### config.mk
export PLATFORM = asap7
export DESIGN_NAME = bitcol_mac_sequencer
export DESIGN_NICKNAME = d
export VERILOG_FILES = /design/src/rtl/bitcol_mac_sequencer.sv
export SDC_FILE = /design/constraint.sdc
export NUM_CORES = 1
export LEC_CHECK = 0
export BUFFER_PORTS_ARGS = -buffer_cell BUFx4_ASAP7_75t_R
export CORE_MARGIN = 0.5
export CORE_UTILIZATION = 50
export CORNER = BC
export CTS_CLUSTER_SIZE = 16
export DETAILED_ROUTE_END_ITERATION = 8
export GPL_TIMING_DRIVEN = 0
export PLACE_DENSITY = 0.74
export SETUP_SLACK_MARGIN = 50.0
export SYNTH_ARGS = -nofsm -noshare
export SYNTH_HDL_FRONTEND = slang
export SYNTH_SLANG_ARGS = --single-unit
### constraint.sdc
# times in ps, capacitances in fF
create_clock -name clk -period 477 [get_ports clk]
set_input_delay 23.85 -clock clk [delete_from_list [all_inputs] [get_ports clk]]
set_output_delay 23.85 -clock clk [all_outputs]
set_load 5 [all_outputs]
### src/rtl/bitcol_mac_sequencer.sv
`default_nettype none
// ============================================================================
// bitcol_mac_sequencer -- runs one bit-column MAC through flush, clear,
// per-tile LSB-first column sweep, drain and result hand-off.
// Optional build macro: SEQ_PERF_CNT_EN (adds the stall_cnt output).
// Revision: 1.0
// ============================================================================
module bitcol_mac_sequencer #(
  parameter int NUM_COLS     = 8,
  parameter int COL_W        = $clog2(NUM_COLS),
  parameter int TILE_W       = 8,
  parameter int DRAIN_CYCLES = 2
) (
  input  logic              clk,
  input  logic              reset,
  input  logic              in_valid,
  output logic              in_ready,
  input  logic [TILE_W-1:0] job_tiles,
  input  logic              ctrl_valid,
  output logic              ctrl_ready,
  output logic              mac_en,
  output logic              mac_clr,
  output logic              mac_op_gate,
  output logic [COL_W-1:0]  column_idx,
  output logic              is_msb,
  output logic              col_first,
  output logic              out_valid,
  input  logic              out_ready
`ifdef SEQ_PERF_CNT_EN
  ,
  output logic [31:0]       stall_cnt
`endif
);

  localparam int CNT_W = $clog2(DRAIN_CYCLES + 1);

  typedef enum logic [2:0] {
    S_IDLE  = 3'd0,
    S_FLUSH = 3'd1,
    S_CLEAR = 3'd2,
    S_RUN   = 3'd3,
    S_DRAIN = 3'd4,
    S_DONE  = 3'd5
  } state_t;

  state_t              state_q, state_d;
  logic [CNT_W-1:0]    cnt_q, cnt_d;
  logic [COL_W-1:0]    col_q, col_d;
  logic [TILE_W-1:0]   tile_q, tile_d;
  logic [TILE_W-1:0]   tiles_q, tiles_d;
  logic                mac_en_q, mac_en_d;
  logic                mac_clr_q, mac_clr_d;
  logic                gate_q, gate_d;
  logic [COL_W-1:0]    column_idx_q, column_idx_d;
  logic                is_msb_q, is_msb_d;
  logic                col_first_q, col_first_d;
  logic                out_valid_q, out_valid_d;

  assign in_ready    = (state_q == S_IDLE);
  assign ctrl_ready  = (state_q == S_RUN) && ctrl_valid;
  assign mac_en      = mac_en_q;
  assign mac_clr     = mac_clr_q;
  assign mac_op_gate = gate_q;
  assign column_idx  = column_idx_q;
  assign is_msb      = is_msb_q;
  assign col_first   = col_first_q;
  assign out_valid   = out_valid_q;

  // Outputs are computed from the transition being taken and registered, so
  // each registered value lines up with the state it belongs to.  A consumed
  // column is presented the cycle after its handshake, which means the first
  // drain cycle carries the last column into the MAC.
  always_comb begin
    state_d      = state_q;
    cnt_d        = cnt_q;
    col_d        = col_q;
    tile_d       = tile_q;
    tiles_d      = tiles_q;
    mac_en_d     = 1'b0;
    mac_clr_d    = 1'b0;
    gate_d       = 1'b0;
    column_idx_d = column_idx_q;
    is_msb_d     = 1'b0;
    col_first_d  = 1'b0;
    out_valid_d  = 1'b0;
    case (state_q)
      S_IDLE: begin
        if (in_valid) begin
          tiles_d  = (job_tiles == '0) ? TILE_W'(1) : job_tiles;
          cnt_d    = '0;
          state_d  = S_FLUSH;
          mac_en_d = 1'b1;
          gate_d   = 1'b1;
        end
      end
      S_FLUSH: begin
        if (cnt_q == CNT_W'(DRAIN_CYCLES - 1)) begin
          cnt_d     = '0;
          state_d   = S_CLEAR;
          mac_clr_d = 1'b1;
        end else begin
          cnt_d    = cnt_q + 1'b1;
          mac_en_d = 1'b1;
          gate_d   = 1'b1;
        end
      end
      S_CLEAR: begin
        col_d   = '0;
        tile_d  = '0;
        state_d = S_RUN;
      end
      S_RUN: begin
        if (ctrl_valid) begin
          mac_en_d     = 1'b1;
          column_idx_d = col_q;
          is_msb_d     = (col_q == COL_W'(NUM_COLS - 1));
          col_first_d  = (col_q == '0) && (tile_q == '0);
          if (col_q == COL_W'(NUM_COLS - 1)) begin
            col_d = '0;
            // Compare against tiles-1 so a full-scale tile count never wraps.
            if (tile_q == tiles_q - 1'b1) begin
              cnt_d   = '0;
              state_d = S_DRAIN;
            end else begin
              tile_d = tile_q + 1'b1;
            end
          end else begin
            col_d = col_q + 1'b1;
          end
        end else begin
          is_msb_d = is_msb_q;
        end
      end
      S_DRAIN: begin
        if (cnt_q == CNT_W'(DRAIN_CYCLES - 1)) begin
          cnt_d       = '0;
          state_d     = S_DONE;
          out_valid_d = 1'b1;
        end else begin
          cnt_d    = cnt_q + 1'b1;
          mac_en_d = 1'b1;
          gate_d   = 1'b1;
        end
      end
      S_DONE: begin
        if (out_ready) begin
          state_d = S_IDLE;
        end else begin
          out_valid_d = 1'b1;
        end
      end
      default: state_d = S_IDLE;
    endcase
  end

  always_ff @(posedge clk) begin
    if (reset) begin
      state_q      <= S_IDLE;
      cnt_q        <= '0;
      col_q        <= '0;
      tile_q       <= '0;
      tiles_q      <= '0;
      mac_en_q     <= 1'b0;
      mac_clr_q    <= 1'b0;
      gate_q       <= 1'b0;
      column_idx_q <= '0;
      is_msb_q     <= 1'b0;
      col_first_q  <= 1'b0;
      out_valid_q  <= 1'b0;
    end else begin
      state_q      <= state_d;
      cnt_q        <= cnt_d;
      col_q        <= col_d;
      tile_q       <= tile_d;
      tiles_q      <= tiles_d;
      mac_en_q     <= mac_en_d;
      mac_clr_q    <= mac_clr_d;
      gate_q       <= gate_d;
      column_idx_q <= column_idx_d;
      is_msb_q     <= is_msb_d;
      col_first_q  <= col_first_d;
      out_valid_q  <= out_valid_d;
    end
  end

`ifdef SEQ_PERF_CNT_EN
  logic [31:0] stall_cnt_q;

  always_ff @(posedge clk) begin
    if (reset) begin
      stall_cnt_q <= '0;
    end else if ((state_q == S_IDLE) && in_valid) begin
      stall_cnt_q <= '0;
    end else if ((state_q == S_RUN) && !ctrl_valid && (stall_cnt_q != 32'hFFFF_FFFF)) begin
      stall_cnt_q <= stall_cnt_q + 32'd1;
    end
  end

  assign stall_cnt = stall_cnt_q;
`endif

endmodule
`default_nettype wire

==> results.toml <==
[clock_network]
htreeDepth = 2
cts.sinks = 33
cts_buffers = 5
cts_resized = 0
hold_buffers = 0
cts_tree = "built"
cts.path.max_buffers = 2
clock_latency_ps = 38
postCtsSetupRepairBufs = 0
cts_root_buffer = "BUFx2"
clk_pin_slew_worst_paths_ps = 23

[timing]
slew_viol_final = 0
final-hold-violation-count = 0
max_freq_ghz = 3.73
fin_crit_sh_pct = 56.2
tns_ps = 0
hold_slack_ps = 9.63
relSlewSlack_pct = 85.9
setup_viol = 0
rsz0062_at_grt = "false"
layout_min_cycle_time_ps = 268
skew_ps = 3.36
worst_slew_pin_slew_ps = 45.3

[placed_design]
io_buffer_count = 23
dp_hpwl_microns = 387
place_congestion = 0.508

[routing]
ant_nets = 0
routedWlPerCell_microns = 1.56
wl_m4_microns = 44
wirelength_m2_microns = 209
drc = 0
vias_per_cell = 6.77
finalWirelength_microns = 515
vias = 2234
wl_m3_microns = 252
first_iter_violations = 54
firstDrtPassIters = 4

[die]
die_height_microns = 8.68
std_cell_rows = 28
fp.dieW_microns = 8.68
core_sq_um = 57.6
dieArea_sq_um = 75.4
ios = 24
initial_core_util_pct = 51.3

[logic_synthesis]
synth_top_area_share_pct = 32.6
synth_cell_types = 30
ys_seq_area_share_pct = 32.6
syn_nets = 257
synth_area_leaders = "DFFHQNx1 33%, INVx1 5.6%, OA211x2 5.5%"
netlist_instances = 244
synth_seq_cells = 33
yosysTopAreaCell = "DFFHQNx1"
yosys_warnings = 1
syn_avg_cell_area_sq_um = 0.121
netlist_area_sq_um = 29.5

[grt]
grt_max_degree = 11
globalRoute.totalOverflow = 0
grt_pass1_wl_microns = 862
grt_usage_pct = 8.81
grt_pass1_vias = 1976

[worst_setup_path]
crit_required_ps = 453
criticalPathCategory = "flip-flop to output pin"
worst-endpoint-arrival_ps = 244
cp_max_fo = 10
critPathCaptureType = "output pin"
worstSetupStartpointType = "flip-flop"

[power]
cellLeakagePower_nw = 21.9
pwr_density_cell_mw_per_mm2 = 14200
peakVddDrop_mv = 2.36

[cells_and_area]
num_antenna_cells = 0
finalNetCount = 287
drive_gt1_share_pct = 35.4
fillers = 324
mostFrequentLayoutCells = "38 x INVx1, 33 x DFFHQNx1, 23 x BUFx4"
area.growth.synth_to_final_pct = 15.4
layout_commonest_cell = "INVx1"

[outcome]
status = "completed"

[worst_hold_path]
hp-class = "input port to flip-flop"

[job]
drv_cap = 0
critical path: stages (launching register included):
cell and delay (ps):
DFFHQNx1 48, INVx1 27, AND3x1 31, BUFx2 29, NAND2x1 19, INVx1 23
BUFx4 28
registers in the layout, indices dropped and copies added, names as in the netlist:
signal / flops
tile_q: 8
column_idx: 3
cnt_q: 2
out_valid: 1
mac_clr: 1
tiles_q: 8
mac_en: 1
is_msb: 1
col_q: 3
state_q: 3
mac_op_gate: 1
col_first: 1
routing by layer:
layer / share of wire [%] / track usage, % / vias up
M1: - / - / 912
M2: 41 / 20.7 / 1185
M3: 49 / 17.3 / 125
M4: 8.5 / 2.93 / 12
M5: 1.6 / 1.98 / 0
M6: 0 / 0 / 0
M7: 0 / 0 / -
synth_stat cells (all sizes together):
library cell   n
BUF           18
NOR3           1
AO21          14
XOR2           2
DFFHQN        33
OR2            3
OA21           9
AOI22          2
AND5           5
AO32           6
AND4          12
OR4            6
AOI221         1
OA211         14
NAND3          1
NAND2         14
INV           38
XNOR2          9
OR3           17
OAI21          2
NOR2           7
AND2           9
AO221          3
AOI21          4
AND3          11
AOI211         3
power breakdown:
part           internal, W  total (W)  switching [W]  leakage (nW)
Clock            0.0000218  0.0000556      0.0000337         0.348
Combinational     0.000138   0.000271       0.000132          16.1
Sequential        0.000137   0.000156      0.0000191          5.39
Total             0.000297   0.000482       0.000185          21.9
metrics by stage:
step / total power, W / cells / area [sq um] / utilization [%] / setup slack, ps
after detailed placement: 0.000430 / 323 / 33.5 / 58.2 / 238
after global placement: 0.000429 / 323 / 33.5 / 58.2 / 239
final: 0.000482 / 330 / 34.0 / 59.1 / 209
after global routing: 0.000498 / 330 / 34.0 / 59.1 / 198
after CTS: 0.000483 / 330 / 34.0 / 59.1 / 208
after floorplan: 0.000396 / 244 / 29.5 / - / 251
path summary, 6_finish.rpt:
kind,endpoint,slack (ps),cells after the start,start
hold / removal,tiles_q[4],10,2,job_tiles[4]
hold reg to reg,column_idx[0],40,1,column_idx[0]
setup reg to reg,tile_q[6],241,8,tiles_q[0]
setup / recovery,ctrl_ready,209,6,state_q[0]
cells by family (layout without fill, tap and decap cells):
group,after synthesis,after routing,share of synthesized area (%)
AOI/OAI and AO/OA,58,58,22.5
xor gates and xnor gates,11,11,5.98
and+or+nand+nor,86,86,28.5
buffers and inverters,56,86,10.5
DFF,33,33,32.6
cell type report:
class,count,area (sq um),share of cell area (%)
Buffer,18,1.43,4.20
Tap cell,56,1.63,4.80
Inverter,38,1.66,4.88
Clock buffer,7,0.554,1.63
Multi-Input combinational cell,155,16.8,49.3
Timing Repair Buffer,23,2.35,6.90
Sequential cell,33,9.62,28.3
(Power assumes the default switching activity.)
